`config.mk`:
```
export PLATFORM = ihp-sg13g2
export DESIGN_NAME = stream_eval_scheduler
export DESIGN_NICKNAME = d
export VERILOG_FILES = /design/src/rtl/stream_sched_pkg.sv /design/src/rtl/sched_event_fifo.sv /design/src/rtl/stream_eval_scheduler.sv
export SDC_FILE = /design/constraint.sdc
export NUM_CORES = 1
export LEC_CHECK = 0
export ABC_AREA = 1
export BUFFER_PORTS_ARGS = -buffer_cell sg13g2_buf_2
export CAP_MARGIN = 15
export CORE_MARGIN = 24
export CORE_UTILIZATION = 42
export CTS_CLUSTER_DIAMETER = 80
export DETAILED_ROUTE_END_ITERATION = 7
export GPL_ROUTABILITY_DRIVEN = 0
export PLACE_DENSITY_LB_ADDON = 0.08
export SETUP_SLACK_MARGIN = 0.4
export SKIP_LAST_GASP = 1
export SYNTH_ARGS = -nofsm -noshare
export SYNTH_HDL_FRONTEND = slang
export SYNTH_SLANG_ARGS = --single-unit
```
`constraint.sdc`:
```
create_clock -name clk -period 2.5 [get_ports clk]
set_clock_uncertainty 0.1 [all_clocks]
set_input_delay 0.375 -clock clk [delete_from_list [all_inputs] [get_ports clk]]
set_output_delay 0.375 -clock clk [all_outputs]
set_load 0.05 [all_outputs]
```
`src/rtl/stream_sched_pkg.sv`:
```
// Shared types and helpers for the stream evaluation scheduler.
// The event entry struct depends on the top-level widths, so it is declared inside the top.
package stream_sched_pkg;

  typedef enum logic [1:0] {
    ST_IDLE = 2'd0,
    ST_LOAD = 2'd1,
    ST_EVAL = 2'd2
  } sched_state_t;

  localparam int MAX_OUT = 32;

  // Periodic outputs follow their deadline bit; event-driven ones follow their input dependencies.
  function automatic logic [MAX_OUT-1:0] active_mask(
    input logic [MAX_OUT-1:0] periodic,
    input logic [MAX_OUT-1:0] per_fire,
    input logic [MAX_OUT-1:0] dep_hit
  );
    return (periodic & per_fire) | (~periodic & dep_hit);
  endfunction

endpackage

```
`src/rtl/sched_event_fifo.sv`:
```
// Small registered FIFO for evaluation events.
// There is no fall-through: an entry pushed into an empty FIFO can be popped one cycle later.
module sched_event_fifo #(
  parameter int W     = 8,
  parameter int DEPTH = 4
) (
  input  logic         clk,
  input  logic         rst,
  input  logic         push,
  input  logic         pop,
  input  logic [W-1:0] wdata,
  output logic [W-1:0] rdata,
  output logic         empty,
  output logic         full
);

  localparam int AW = $clog2(DEPTH);

  logic [W-1:0]  mem [DEPTH];
  logic [AW-1:0] wptr, rptr;
  logic [AW:0]   count;
  logic          do_push, do_pop;

  assign empty   = (count == '0);
  assign full    = (count == (AW+1)'(DEPTH));
  assign do_pop  = pop && !empty;
  // A pop in the same cycle frees a slot, so a full FIFO still accepts the push.
  assign do_push = push && (!full || do_pop);
  assign rdata   = mem[rptr];

  always_ff @(posedge clk or posedge rst) begin
    if (rst) begin
      wptr  <= '0;
      rptr  <= '0;
      count <= '0;
    end else begin
      if (do_push) wptr <= wptr + AW'(1);
      if (do_pop)  rptr <= rptr + AW'(1);
      case ({do_push, do_pop})
        2'b10:   count <= count + (AW+1)'(1);
        2'b01:   count <= count - (AW+1)'(1);
        default: count <= count;
      endcase
    end
  end

  always_ff @(posedge clk) begin
    if (do_push) mem[wptr] <= wdata;
  end

endmodule

```
`src/rtl/stream_eval_scheduler.sv`:
```
// Turns input arrivals and periodic deadlines into queued evaluation events.
// Each event is replayed as one LOAD cycle followed by one EVAL cycle per layer.
module stream_eval_scheduler
  import stream_sched_pkg::*;
#(
  parameter int N_IN       = 1,
  parameter int N_OUT      = 4,
  parameter int TS_W       = 32,
  parameter int Q_DEPTH    = 4,
  parameter int NUM_LAYERS = 3,
  parameter logic [N_OUT*TS_W-1:0] PERIOD   = '0,
  parameter logic [N_OUT*8-1:0]    LAYER_OF = {8'd2, 8'd1, 8'd1, 8'd0},
  parameter logic [N_OUT*N_IN-1:0] DEP_IN   = '1
) (
  input  logic             clk,
  input  logic             rst,
  input  logic             en,
  input  logic [N_IN-1:0]  new_input,
  output logic [N_IN-1:0]  enable_in,
  output logic [N_OUT-1:0] enable_out,
  output logic             q_push,
  output logic             q_pop,
  output logic             q_push_valid,
  output logic             q_pop_valid,
  output logic [TS_W-1:0]  ev_timestamp,
  output logic             busy,
  output logic             overflow
);

  typedef struct packed {
    logic [TS_W-1:0]  ts;
    logic [N_IN-1:0]  in_mask;
    logic [N_OUT-1:0] per_mask;
  } ev_entry_t;

  localparam int LW = (NUM_LAYERS > 1) ? $clog2(NUM_LAYERS) : 1;

  logic [TS_W-1:0]  ts;
  logic [N_OUT-1:0] per_fire, periodic;
  logic [N_IN-1:0]  in_mask;

  always_ff @(posedge clk or posedge rst) begin
    if (rst)     ts <= '0;
    else if (en) ts <= ts + TS_W'(1);
  end

  for (genvar j = 0; j < N_OUT; j++) begin : g_per
    localparam logic [TS_W-1:0] P = PERIOD[j*TS_W +: TS_W];
    assign periodic[j] = (P != '0);
    if (P != '0) begin : g_cnt
      logic [TS_W-1:0] cnt;
      assign per_fire[j] = en && (cnt == P - TS_W'(1));
      always_ff @(posedge clk or posedge rst) begin
        if (rst)     cnt <= '0;
        else if (en) cnt <= per_fire[j] ? '0 : cnt + TS_W'(1);
      end
    end else begin : g_none
      assign per_fire[j] = 1'b0;
    end
  end

  assign in_mask = en ? new_input : '0;
  assign q_push  = (|in_mask) | (|per_fire);

  ev_entry_t push_data, head, cur;
  logic      fifo_empty, fifo_full;

  assign push_data    = '{ts: ts, in_mask: in_mask, per_mask: per_fire};
  assign q_push_valid = q_push && (!fifo_full || q_pop);
  assign q_pop_valid  = q_pop && !fifo_empty;

  sched_event_fifo #(
    .W     ($bits(ev_entry_t)),
    .DEPTH (Q_DEPTH)
  ) u_fifo (
    .clk   (clk),
    .rst   (rst),
    .push  (q_push),
    .pop   (q_pop),
    .wdata (push_data),
    .rdata (head),
    .empty (fifo_empty),
    .full  (fifo_full)
  );

  sched_state_t   state, state_nx;
  logic [LW-1:0]  layer, layer_nx;

  always_ff @(posedge clk or posedge rst) begin
    if (rst) begin
      state <= ST_IDLE;
      layer <= '0;
    end else begin
      state <= state_nx;
      layer <= layer_nx;
    end
  end

  always_comb begin
    state_nx = state;
    layer_nx = layer;
    if (en) begin
      case (state)
        ST_IDLE: if (!fifo_empty) state_nx = ST_LOAD;
        ST_LOAD: begin
          state_nx = ST_EVAL;
          layer_nx = '0;
        end
        ST_EVAL: begin
          if (layer == LW'(NUM_LAYERS-1)) state_nx = ST_IDLE;
          else                            layer_nx = layer + LW'(1);
        end
        default: state_nx = ST_IDLE;
      endcase
    end
  end

  always_ff @(posedge clk or posedge rst) begin
    if (rst) begin
      cur      <= '0;
      overflow <= 1'b0;
    end else begin
      if (q_pop) cur <= head;
      if (q_push && !q_push_valid) overflow <= 1'b1;
    end
  end

  assign ev_timestamp = cur.ts;

  logic [MAX_OUT-1:0] periodic_w, per_w, dep_w, act_w;
  logic [N_OUT-1:0]   active;

  always_comb begin
    periodic_w = '0;
    per_w      = '0;
    dep_w      = '0;
    for (int j = 0; j < N_OUT; j++) begin
      periodic_w[j] = periodic[j];
      per_w[j]      = cur.per_mask[j];
      dep_w[j]      = |(cur.in_mask & DEP_IN[j*N_IN +: N_IN]);
    end
    act_w  = active_mask(periodic_w, per_w, dep_w);
    active = act_w[N_OUT-1:0];
  end

  always_comb begin
    q_pop      = en && (state == ST_IDLE) && !fifo_empty;
    busy       = (state != ST_IDLE);
    enable_in  = '0;
    enable_out = '0;
    if (en && state == ST_LOAD) enable_in = cur.in_mask;
    if (en && state == ST_EVAL) begin
      for (int j = 0; j < N_OUT; j++)
        enable_out[j] = active[j] && (LAYER_OF[j*8 +: 8] == 8'(layer));
    end
  end

endmodule

```
==> Word level (Yosys, flattened, before mapping) <==
Memory sizes are Yosys's and may differ from the RTL's. A register that Yosys moved wholly into a read port is not among the register bits.
Cells that the tools add are included.
{ "classes": {"n_mul": 0, "n_reduce_logical": 24, "n_eq_ne": 11, "div": 0, "addsub": 6, "n_shift": 0, "magnitude_cmp": 0, "muxes": 11, "bitwise": 0} }
{ "op_table": {"columns": ["operator", "n"], "rows": [
  ["adder 32 x 1 -> 32 bit, second input constant", 1],
  ["logical AND 1 bit", 11],
  ["adder 2 x 1 -> 2 bit, second input constant", 3],
  ["equality test 2 bit, second input constant", 3],
  ["two-way mux 2 bit", 3],
  ["!= test 2 bit, second input constant", 3],
  ["case mux 2 bit (3 select lines)", 1],
  ["case mux 3 bit (2 select lines)", 1],
  ["AND reduction 3 bit", 2],
  ["nonzero test 2 bit", 3],
  ["equality test 2 x 1 -> 1 bit, second input constant", 2],
  ["zero test 2 bit", 2],
  ["two-way mux 1 bit", 4],
  ["two-way mux 4 bit", 1],
  ["case mux 2 bit (2 select lines)", 1],
  ["adder 3 x 1 -> 3 bit, second input constant", 1],
  ["equality test 3 bit, second input constant", 1],
  ["zero test 1 bit", 3],
  ["zero test 3 bit", 1],
  ["subtractor 3 x 1 -> 3 bit, second input constant", 1],
  ["equality test 1 x 2 -> 1 bit, first input constant", 1],
  ["equality test 2 bit, first input constant", 1],
  ["logical OR 1 bit", 2]
]} }
{ "word_totals": {"romBits": 0, "n_memories": 1, "ram_bits": 132, "ff_bits": 44, "wordCells": 60, "out_inout_bits": 43, "latchBits": 0, "inputBits": 4} }
{ "memory_table": {"columns": ["name", "words", "width", "rd", "rd_ports_with_merged_regs", "write_ports", "line", "source"], "rows": [
  ["u_fifo.mem", 4, 33, 1, 1, 1, "sched_event_fifo.sv:19", "logic [W-1:0] mem [DEPTH];"]
]} }

==> Depth between registers and ports, before layout <==
Gate-level depths: netlist (run 1).
{ "depth": {"word_depth": 8, "depth_mapped": 10, "mapped_depth_nobuf": 8} }

==> Hierarchy <==
From an unflattened synthesis (run 1), not the netlist that was laid out.
{ "unflattened": {"cells_unflattened": 1027, "hier_area_um2": 18930.1} }
{ "modules_own_cells": {"columns": ["module", "area_per_inst_um2", "cells_each", "n_inst", "seq_area_each_um2"], "rows": [
  ["sched_event_fifo", 13530.4, 775, 1, 7593.3],
  ["stream_eval_scheduler", 5399.7, 252, 1, 3429.2]
]} }

==> Worst setup path before layout (run 1) <==
No wires, ideal clock.
{ "synth_timing": {"kind": "input -> output", "from": "input en", "to": "output q_pop_valid", "required_ns": 2.025, "n_path_buf": 3, "cell_stages": 7, "arrival_ns": 1.178, "path_slack_ns": 0.847, "cell_sequence": "nand3_1 -> inv_1 -> nand2_1 -> buf_2 -> inv_2 -> buf_2 -> buf_1"} }
{ "synth_via": {"elab_chain_cells": 3} }
{ "synth_lines": {"columns": ["item", "line", "source"], "rows": [
  ["start: declaration", "stream_eval_scheduler.sv:17", "input logic en,"],
  ["logical AND 1 bit (2 in series)", "stream_eval_scheduler.sv:147", "q_pop = en && (state == ST_IDLE) && !fifo_empty;"],
  ["named net q_pop", "stream_eval_scheduler.sv:22", "output logic q_pop,"],
  ["logical AND 1 bit", "stream_eval_scheduler.sv:70", "assign q_pop_valid = q_pop && !fifo_empty;"],
  ["end: declaration", "stream_eval_scheduler.sv:24", "output logic q_pop_valid,"]
]} }
The timed path passes the listed nets, and every way through them passes these cells.

==> Worst setup path in the final report (run 1) <==
{ "layout_timing": {"from": "register u_fifo.count[0]", "to": "output q_push_valid"} }
{ "layout_via": {"elab_chain_cells": 5, "word_cells_on_any_way": 7, "classes_between": "1 x eq/ne; 6 x reduce/logical"} }
{ "layout_lines": {"columns": ["item", "line", "source"], "rows": [
  ["start: declaration", "sched_event_fifo.sv:21", "logic [AW:0] count;"],
  ["start signal: assignment", "sched_event_fifo.sv:40", "2'b10: count <= count + (AW+1)'(1);"],
  ["start signal: assignment", "sched_event_fifo.sv:41", "2'b01: count <= count - (AW+1)'(1);"],
  ["start signal: assignment", "sched_event_fifo.sv:42", "default: count <= count;"],
  ["zero test 3 bit", "sched_event_fifo.sv:24", "assign empty = (count == '0);"],
  ["zero test 1 bit", "stream_eval_scheduler.sv:147", null],
  ["logical AND 1 bit", "stream_eval_scheduler.sv:147", null],
  ["logical OR 1 bit (*)", "stream_eval_scheduler.sv:69", "assign q_push_valid = q_push && (!fifo_full || q_pop);"],
  ["logical AND 1 bit (*)", "stream_eval_scheduler.sv:69", null],
  ["end: declaration", "stream_eval_scheduler.sv:23", "output logic q_push_valid,"]
]} }
Mark *: on every way between the ends. The rest lies on a longest branch, timed or not.

==> results_dict.tcl, run 1 <==
set metrics [dict create \
    status "complete, no violations" \
    start_util_pct 43.2 \
    setup_tns_ns 0 \
    cap_violations 0 \
    netlist_top_cells_area "dfrbpq_1 60%, o21ai_1 12%, nand2_1 7.1%, mux2_1 3.4%, inv_1 2.7%" \
    ir_drop_mv 11.3 \
    dr_total_vias 6682 \
    cts_tree "built" \
    final-setup-viol-count 0 \
    dp_worst_setup_slack_ns 0.667 \
    seq_power_share_pct 53.2 \
    cp.arrival_ns 1.11 \
    drv_fanout 0 \
    dp_hpwl_mm 21.5 \
    antenna_found_initial 0 \
    ys_warn_count 1 \
    cts_root_buf "buf_8" \
    worst_pin_slew_ns 0.321 \
    dieHeight_um 250 \
    via_per_inst 5.51 \
    cts_setup_buffers 0 \
    leakage_nw 1340 \
    drv_slew 0 \
    hold_depth 2 \
    cts_max_level 2 \
    fmax_mhz 629 \
    core_mm2 0.0396 \
    yosysSeqAreaShare_pct 59.9 \
    cp-start-kind "flip-flop" \
    rsz0062_at_grt "no" \
    grt_max_degree 9 \
    cp.buffers_inverters 2 \
    grt_pass1_vias 7018 \
    cp_slowest_stage_delay_ns 0.20 \
    drcViolationCount 0 \
    path_max_fanout 4 \
    post-route-min-period_ns 1.59 \
    drtAntennaViolNets 0 \
    reg2reg_depth 9 \
    grt_pass1_wl_mm 45.6 \
    well_tap_count 0 \
    first_iter_violations 279 \
    cts_sinks 209 \
    p_per_area_mw_per_mm2 608 \
    critPathTopFamily "simple AND/OR/NAND/NOR gates" \
    fin_crit_sh_pct 63.5 \
    drt_pre_antenna_iters 4 \
    path_cells "nor2_2 > nand3_1 > nand2_2 > inv_1 > buf_2" \
    cp.depth 5 \
    routed_wl_mm 28.5 \
    slew_headroom_pct 87.2 \
    fp.dieW_um 250 \
    grtUsageTotal_pct 6.18 \
    dieArea_mm2 0.0624 \
    min_path_type "primary input to flip-flop" \
    syn-cell-area_mm2 0.0171 \
    pin_count 47 \
    crit_slowest_cell "dfrbpq_1" \
    clk_pin_slew_ns 0.03 \
    final_layout_size_suffix_gt1_share_pct 8.74 \
    cts_inserted_buffers 32 \
    hold_violations 0 \
    swShare_pct 26.4 \
    fin_nets 1216 \
    internal_power_mw 8.89 \
    n_antenna_cell 0 \
    cts_max_path_buffers 3 \
    power_switching_mw 3.19 \
    portBuffers 46 \
    required_ns 2.03 \
    ctsHoldBuffers 0 \
    avgSynthCellArea_um2 17.8 \
    area_growth_pct 16.1 \
    cts_repair_resize_count 0 \
    synth_top_area_share_pct 59.9 \
    ys_types 29 \
    syn_inst 962 \
    overflow 0 \
    core.rowCount 52 \
    ys_ff_latch 209 \
    critical_path_class "flip-flop to primary output" \
    power_frac_clock_pct 23.1 \
    setup_ws_ns 0.911 \
    end_kind "primary output" \
    synth_largest_area_cell "dfrbpq_1" \
    combPwrFrac_pct 23.7 \
    clk_latency_ns 0.30 \
    wl_per_cell_um 23.5 \
]
synthesized netlist by cell type, drive strengths merged:
| master | number |
|---|---|
| nand4 | 6 |
| mux2 | 32 |
| o21ai | 234 |
| and2 | 1 |
| xnor2 | 25 |
| nor2b | 6 |
| dfrbpq | 209 |
| nand2 | 175 |
| xor2 | 1 |
| a21o | 1 |
| a22oi | 1 |
| nor2 | 55 |
| inv | 90 |
| nand3 | 7 |
| nand2b | 4 |
| a21oi | 46 |
| nor3 | 9 |
| tiehi | 1 |
| nor4 | 2 |
| buf | 57 |
power groups by stage:
stage                     registers (mW)  clock network (mW)  logic, mW
after floorplan                     6.73                   0       1.84
after global placement              6.47                   0       2.87
after detailed placement            6.48                   0       2.89
after CTS                           6.45                2.83       2.91
after global routing                6.52                2.95       3.24
final                               6.43                2.78       2.86
cell usage in the layout (no fill, tap or decap), types with 8 or more instances in the layout:
master,n
buf_16,29
nor3_1,8
inv_1,87
o21ai_1,234
nor2_1,50
dfrbpq_1,209
buf_2,52
buf_1,88
nand2_1,168
a21oi_1,46
xnor2_1,25
tiehi,132
mux2_1,32
per-layer routing:
| layer | vias to the layer above | global-route usage (%) | wire (µm) |
|---|---|---|---|
| Metal1 | 3705 | - | - |
| Metal2 | 2933 | 14.6 | 15300 |
| Metal3 | 44 | 10.5 | 13000 |
| Metal4 | 0 | 0 | 188 |
| Metal5 | - | 0 | 0 |
cells by family after synthesis:
group / count (synthesis) / share of synthesized area, %
XOR/XNOR: 26 / 2.21
multiplexers: 32 / 3.39
buffers and inverters: 147 / 7.50
other: 1 / 0.0424
AND/OR/NAND/NOR: 265 / 12.0
flip-flops: 209 / 59.9
AO/OA/AOI/OAI: 282 / 15.0
worst paths after layout:
path | end | slack (ns) | start
max | q_push_valid | 0.91 | u_fifo.count[0]$_DFFE_PP0P_
max in group asynchronous | ts[7]$_DFFE_PP0P_ | 1.40 | rst
min | state[0]$_DFFE_PP0P_ | 0.18 | en
min in group asynchronous | overflow$_DFFE_PP0P_ | 0.43 | rst
max reg2reg | u_fifo.mem[1][4]$_DFFE_PP_ | 0.94 | u_fifo.count[0]$_DFFE_PP0P_
min reg2reg | u_fifo.mem[0][3]$_DFFE_PP_ | 0.19 | u_fifo.mem[0][3]$_DFFE_PP_
registers in the layout (all words and copies together), names as in the netlist:
| signal | count |
|---|---|
| u_fifo.mem | 132 |
| ev_timestamp | 32 |
| ts | 32 |
| u_fifo.count | 3 |
| layer | 2 |
| state | 2 |
| u_fifo.rptr | 2 |
| u_fifo.wptr | 2 |
| cur | 1 |
| overflow | 1 |
final cells by class:
cell class                 instances  area [µm²]
fill                            2272       19800
sequential                       209       10200
multi-input combinational        605        5580
clock buffer                      34        1430
timing repair buffer             142        1150
tie                              132         958
inverter                          90         504
clock inverter                     1        5.44
metrics by stage:
step                      utilization [%]  total power [mW]  cells  hold slack [ns]  instance area (µm²)
final                                50.1              12.1   1213            0.177                19900
after global routing                 50.1              12.7   1213            0.163                19900
after detailed placement             46.5              9.37   1178            0.180                18400
after global placement               46.5              9.34   1178            0.178                18400
after floorplan                         -              8.58   1093            0.162                18100
after CTS                            50.1              12.2   1213            0.158                19900
Note: power is estimated with default switching activity, not from simulation.
==> run 2: changes to the inputs <==
- clock period: 2.5 -> 1.4 ns (I/O delays scaled with it)
==> results_dict.tcl, run 2 (synthesis results as in run 1) <==
set metrics [dict create \
    cap_violations 0 \
    rsz0062_at_grt "yes" \
    min_path_type "primary input to flip-flop" \
    pin_count 47 \
    cp-start-kind "flip-flop" \
    hold_violations 0 \
    dp.cells 1200 \
    power_switching_mw 6.12 \
    cts_max_path_buffers 3 \
    combPwrFrac_pct 30.2 \
    drv_slew 0 \
    cts_max_level 2 \
    core_mm2 0.0396 \
    top_register "u_fifo.mem" \
    drcViolationCount 0 \
    status "complete, no violations" \
    path_max_fanout 4 \
    setup_ws_ns 0.0447 \
    slew_headroom_pct 90.7 \
    dp_hpwl_mm 21.6 \
    core.rowCount 52 \
    final_cell_mix "234 x o21ai_1, 190 x dfrbpq_1, 132 x tiehi" \
    dieArea_mm2 0.0624 \
    layout_commonest_cell "o21ai_1" \
    cts_root_buf "buf_8" \
    ctsHoldBuffers 0 \
    p_per_area_mw_per_mm2 1010 \
    fmax_mhz 738 \
    area_growth_pct 36.9 \
    fin_crit_sh_pct 96.8 \
    via_per_inst 5.34 \
    ir_drop_mv 19.8 \
    wl_metal4_um 216 \
    portBuffers 46 \
    drt_pre_antenna_iters 4 \
    cp_slowest_stage_delay_ns 0.20 \
    dr_total_vias 7097 \
    crit_top_cell "buf_1" \
    cts_sinks 209 \
    drtAntennaViolNets 0 \
    routed_wl_mm 30.1 \
    n_antenna_cell 0 \
    final_layout_size_suffix_gt1_share_pct 24.1 \
    fillers 1990 \
    cts_tree "built" \
    end_kind "flip-flop" \
    swShare_pct 25.9 \
    worst_pin_slew_ns 0.234 \
    grtUsageTotal_pct 6.39 \
    r2r_setup_slack_ns 0.04 \
    cts_inserted_buffers 32 \
    well_tap_count 0 \
    seq_power_share_pct 48.8 \
    wl_per_cell_um 22.7 \
    fin_cells 1330 \
    crit_slowest_cell "dfrbpq_2" \
    dieHeight_um 250 \
    final-setup-viol-count 0 \
    required_ns 1.46 \
    post-route-min-period_ns 1.36 \
    whs_ns 0.0374 \
    cp.arrival_ns 1.42 \
    internal_power_mw 17.5 \
    critical_path_class "flip-flop to flip-flop" \
    fp.dieW_um 250 \
    grt_max_degree 9 \
    drv_fanout 0 \
    grt_pass1_wl_mm 47.3 \
    leakage_nw 1210 \
    final_util_pct 59.1 \
    antenna_found_initial 0 \
    largest_reg_flops 132 \
    fin_nets 1333 \
    overflow 0 \
    power_frac_clock_pct 21.0 \
    path_cells "inv_4 > nor2_2 > nand3_1 > buf_1 > buf_1 > buf_1 > buf_1 > buf_1 > buf_1 > buf_1 > buf_1 > buf_2 > o21ai_1" \
    clk_latency_ns 0.30 \
    wl_metal2_mm 16.1 \
    dp_worst_setup_slack_ns -0.0231 \
    grt_pass1_vias 7373 \
    clk_pin_slew_ns 0.03 \
    first_iter_violations 265 \
    metal3_length_mm 13.8 \
    start_util_pct 43.2 \
]
-- run 2: cell types whose count changed in the layout (fill, tap and decap cells not counted), moves of 12 or more --
| cell | change |
|---|---|
| nor2_2 | +12 |
| dfrbpq_2 | +19 |
| nand2_1 | -47 |
| buf_4 | +14 |
| inv_1 | -12 |
| buf_16 | +31 |
| nand2_2 | +47 |
| dfrbpq_1 | -19 |
| nor2_1 | -12 |
| buf_8 | +60 |
-- run 2: layer usage --
layer	global-route usage [%]	part of all wire (%)
Metal2	15.0	53
Metal3	10.9	46
Metal4	0.0279	0.72
Metal5	0	0.043
-- run 2: critical path: cells and delay by family (launching register included) --
kind / cells / cell delay (ns)
buf+inv: 10 / 0.65
compound gates: 1 / 0.09
simple gates: 2 / 0.19
flops: 1 / 0.20
-- run 2: power groups by stage --
stage,logic (mW),registers (mW),clock network [mW]
3_3_place_gp,5.43,11.6,0
2_1_floorplan,3.67,12.0,0
3_5_place_dp,5.49,11.6,0
5_1_grt,7.86,11.7,5.26
4_1_cts,6.61,11.5,5.06
6_report,7.15,11.6,4.96
-- run 2: repair_timing --
item,4_1_cts,5_1_grt
pin swaps,13,34
setup endpoints to repair,203,219
setup buffers,58,37
resized for setup,180,119
-- run 2: cell type report --
cell class                      count  area [µm²]  area share, %
Sequential cell                   209       10300           43.9
Inverter                           90         570           2.43
Tie cell                          132         958           4.09
Timing Repair Buffer              259        4260           18.2
Multi-Input combinational cell    605        5910           25.3
Clock buffer                       34        1430           6.12
Clock inverter                      1        5.44         0.0232
-- run 2: final timing paths --
path | startpoint | endpoint | cells past startpoint
min | new_input | overflow$_DFFE_PP0P_ | 3
max | state[1]$_DFFE_PP0P_ | layer[1]$_DFFE_PP0P_ | 13
min in group asynchronous | rst | u_fifo.count[2]$_DFFE_PP0P_ | 2
min reg2reg | ts[26]$_DFFE_PP0P_ | ts[26]$_DFFE_PP0P_ | 2
max in group asynchronous | rst | ts[6]$_DFFE_PP0P_ | 4
max reg2reg | state[1]$_DFFE_PP0P_ | layer[1]$_DFFE_PP0P_ | 13
-- run 2: per-stage QoR --
stage / instance area, µm² / TNS, ns / power [mW]
2_1_floorplan: 18800 / 0 / 15.7
3_3_place_gp: 19000 / -0.00596 / 17.0
3_5_place_dp: 19000 / -0.0231 / 17.1
4_1_cts: 22300 / 0 / 23.2
5_1_grt: 23400 / -0.830 / 24.9
6_report: 23400 / 0 / 23.7
==> run 3: changes to the inputs <==
==> constraint.sdc (replaced) <==
create_clock -name clk -period 1.4 [get_ports clk]
set_clock_uncertainty 0.1 [all_clocks]
set_input_delay 0.35 -clock clk [delete_from_list [all_inputs] [get_ports clk]]
set_output_delay 0.35 -clock clk [all_outputs]
set_load 0.05 [all_outputs]
==> results_dict.tcl, run 3 (synthesis results as in run 1) <==
set metrics [dict create \
    status "finished, violations left" \
    violations "setup timing" \
    slew_headroom_pct 89.6 \
    cts_inserted_buffers 32 \
    largest_reg_flops 132 \
    end_kind "primary output" \
    dpl-instance-area_mm2 0.0194 \
    setup_ws_ns -0.107 \
    wl_per_cell_um 22.3 \
    n_antenna_cell 0 \
    grt_pass1_vias 7499 \
    final_layout_size_suffix_gt1_share_pct 26.4 \
    p_per_area_mw_per_mm2 1010 \
    dp_hpwl_mm 21.3 \
    grtUsageTotal_pct 6.45 \
    overflow 0 \
    rsz0062_at_grt "yes" \
    clk_latency_ns 0.30 \
    cts_sinks 209 \
    final_cell_mix "234 x o21ai_1, 155 x dfrbpq_1, 132 x tiehi" \
    start_util_pct 43.2 \
    cts_tree "built" \
    clk_pin_slew_ns 0.03 \
    cp.arrival_ns 1.06 \
    dp.cells 1207 \
    crit_slowest_cell "dfrbpq_2" \
    routed_wl_mm 30.5 \
    via_per_inst 5.25 \
    cp_slowest_stage_delay_ns 0.19 \
    fp.dieW_um 250 \
    layout_commonest_cell "o21ai_1" \
    dr_total_vias 7166 \
    post-route-min-period_ns 1.51 \
    min_path_type "primary input to asynchronous set/reset pin" \
    core_mm2 0.0396 \
    critical_path_class "flip-flop to primary output" \
    wl_metal4_um 244 \
    drt_pre_antenna_iters 4 \
    leakage_nw 1170 \
    well_tap_count 0 \
    pin_count 47 \
    path_cells "inv_4 > nor2_2 > buf_1 > nand2b_1 > buf_4 > nor3_2 > buf_8" \
    final-setup-viol-count 9 \
    required_ns 0.95 \
    final_util_pct 61.4 \
    cap_violations 0 \
    path_max_fanout 3 \
    drcViolationCount 0 \
    grt_max_degree 9 \
    fillers 1960 \
    top_register "u_fifo.mem" \
    worst_pin_slew_ns 0.262 \
    setup_tns_ns -0.577 \
    cts_root_buf "buf_8" \
    dp_worst_setup_slack_ns -0.164 \
    portBuffers 46 \
    fin_crit_sh_pct 108 \
    reg2reg_depth 16 \
    cp-start-kind "flip-flop" \
    fin_cells 1365 \
    metal3_length_mm 13.0 \
    core.rowCount 52 \
    finalPower_mw 24.7 \
    fmax_mhz 663 \
    fin_area_mm2 0.0243 \
    cts_max_path_buffers 3 \
    fin_nets 1368 \
    hold_violations 0 \
    whs_ns 0.183 \
    grt_pass1_wl_mm 48.2 \
    wl_metal2_mm 17.2 \
    dieHeight_um 250 \
    dieArea_mm2 0.0624 \
    drv_fanout 0 \
    ir_drop_mv 38.5 \
    drv_slew 0 \
    cts_max_level 2 \
    antenna_found_initial 0 \
    drtAntennaViolNets 0 \
    area_growth_pct 42.3 \
    first_iter_violations 269 \
]
-- run 3: changes by cell type in the layout (fill, tap and decap cells not counted), sizes merged --
cell,change
buf,+35
-- run 3: final timing paths --
check / start / endpoint / slack, ns
worst max-delay path: state[1]$_DFFE_PP0P_ / enable_out[3] / -0.11
worst min-delay path: rst / ts[16]$_DFFE_PP0P_ / 0.18
worst max register to register: state[1]$_DFFE_PP0P_ / layer[0]$_DFFE_PP0P_ / -0.10
worst min register to register: u_fifo.mem[3][24]$_DFFE_PP_ / u_fifo.mem[3][24]$_DFFE_PP_ / 0.18
max in group asynchronous: rst / ev_timestamp[20]$_DFFE_PP0P_ / 0.64
min in group clk: u_fifo.mem[3][24]$_DFFE_PP_ / u_fifo.mem[3][24]$_DFFE_PP_ / 0.18
-- run 3: layout make-up --
type                    count  area (µm²)  share of cell area (%)
flip-flops and latches    209       10300                    42.5
multi-input cells         605        5900                    24.2
repair buffers            294        5150                    21.1
clock buffers              34        1430                    5.89
tie cells                 132         958                    3.93
inverters                  90         566                    2.33
clock inverters             1        5.44                  0.0224
-- run 3: worst max-delay path, delay by kind of cell, from the launching register on --
kind,cells,cell delay [ns]
buf+inv,4,0.32
flops,1,0.19
simple gates,3,0.23
-- run 3: power breakdown --
group          switching, mW  internal [mW]
clock network           1.73           3.25
registers              0.773           10.9
logic                   3.82           4.17
-- run 3: per-layer routing --
layer   GRT usage [%]  share of wire, %  up-vias
Metal4              0              0.80        0
Metal5              0                 0        -
Metal3           10.4                43       47
Metal2           15.9                56     3101
Metal1              -                 -     4018
-- run 3: timing repair --
item / CTS / global route
setup buffers: 94 / 29
hold buffers: 0 / 0
endpoints found under the setup margin: 240 / 245
pin swaps: 31 / 29
resized for setup: 246 / 106
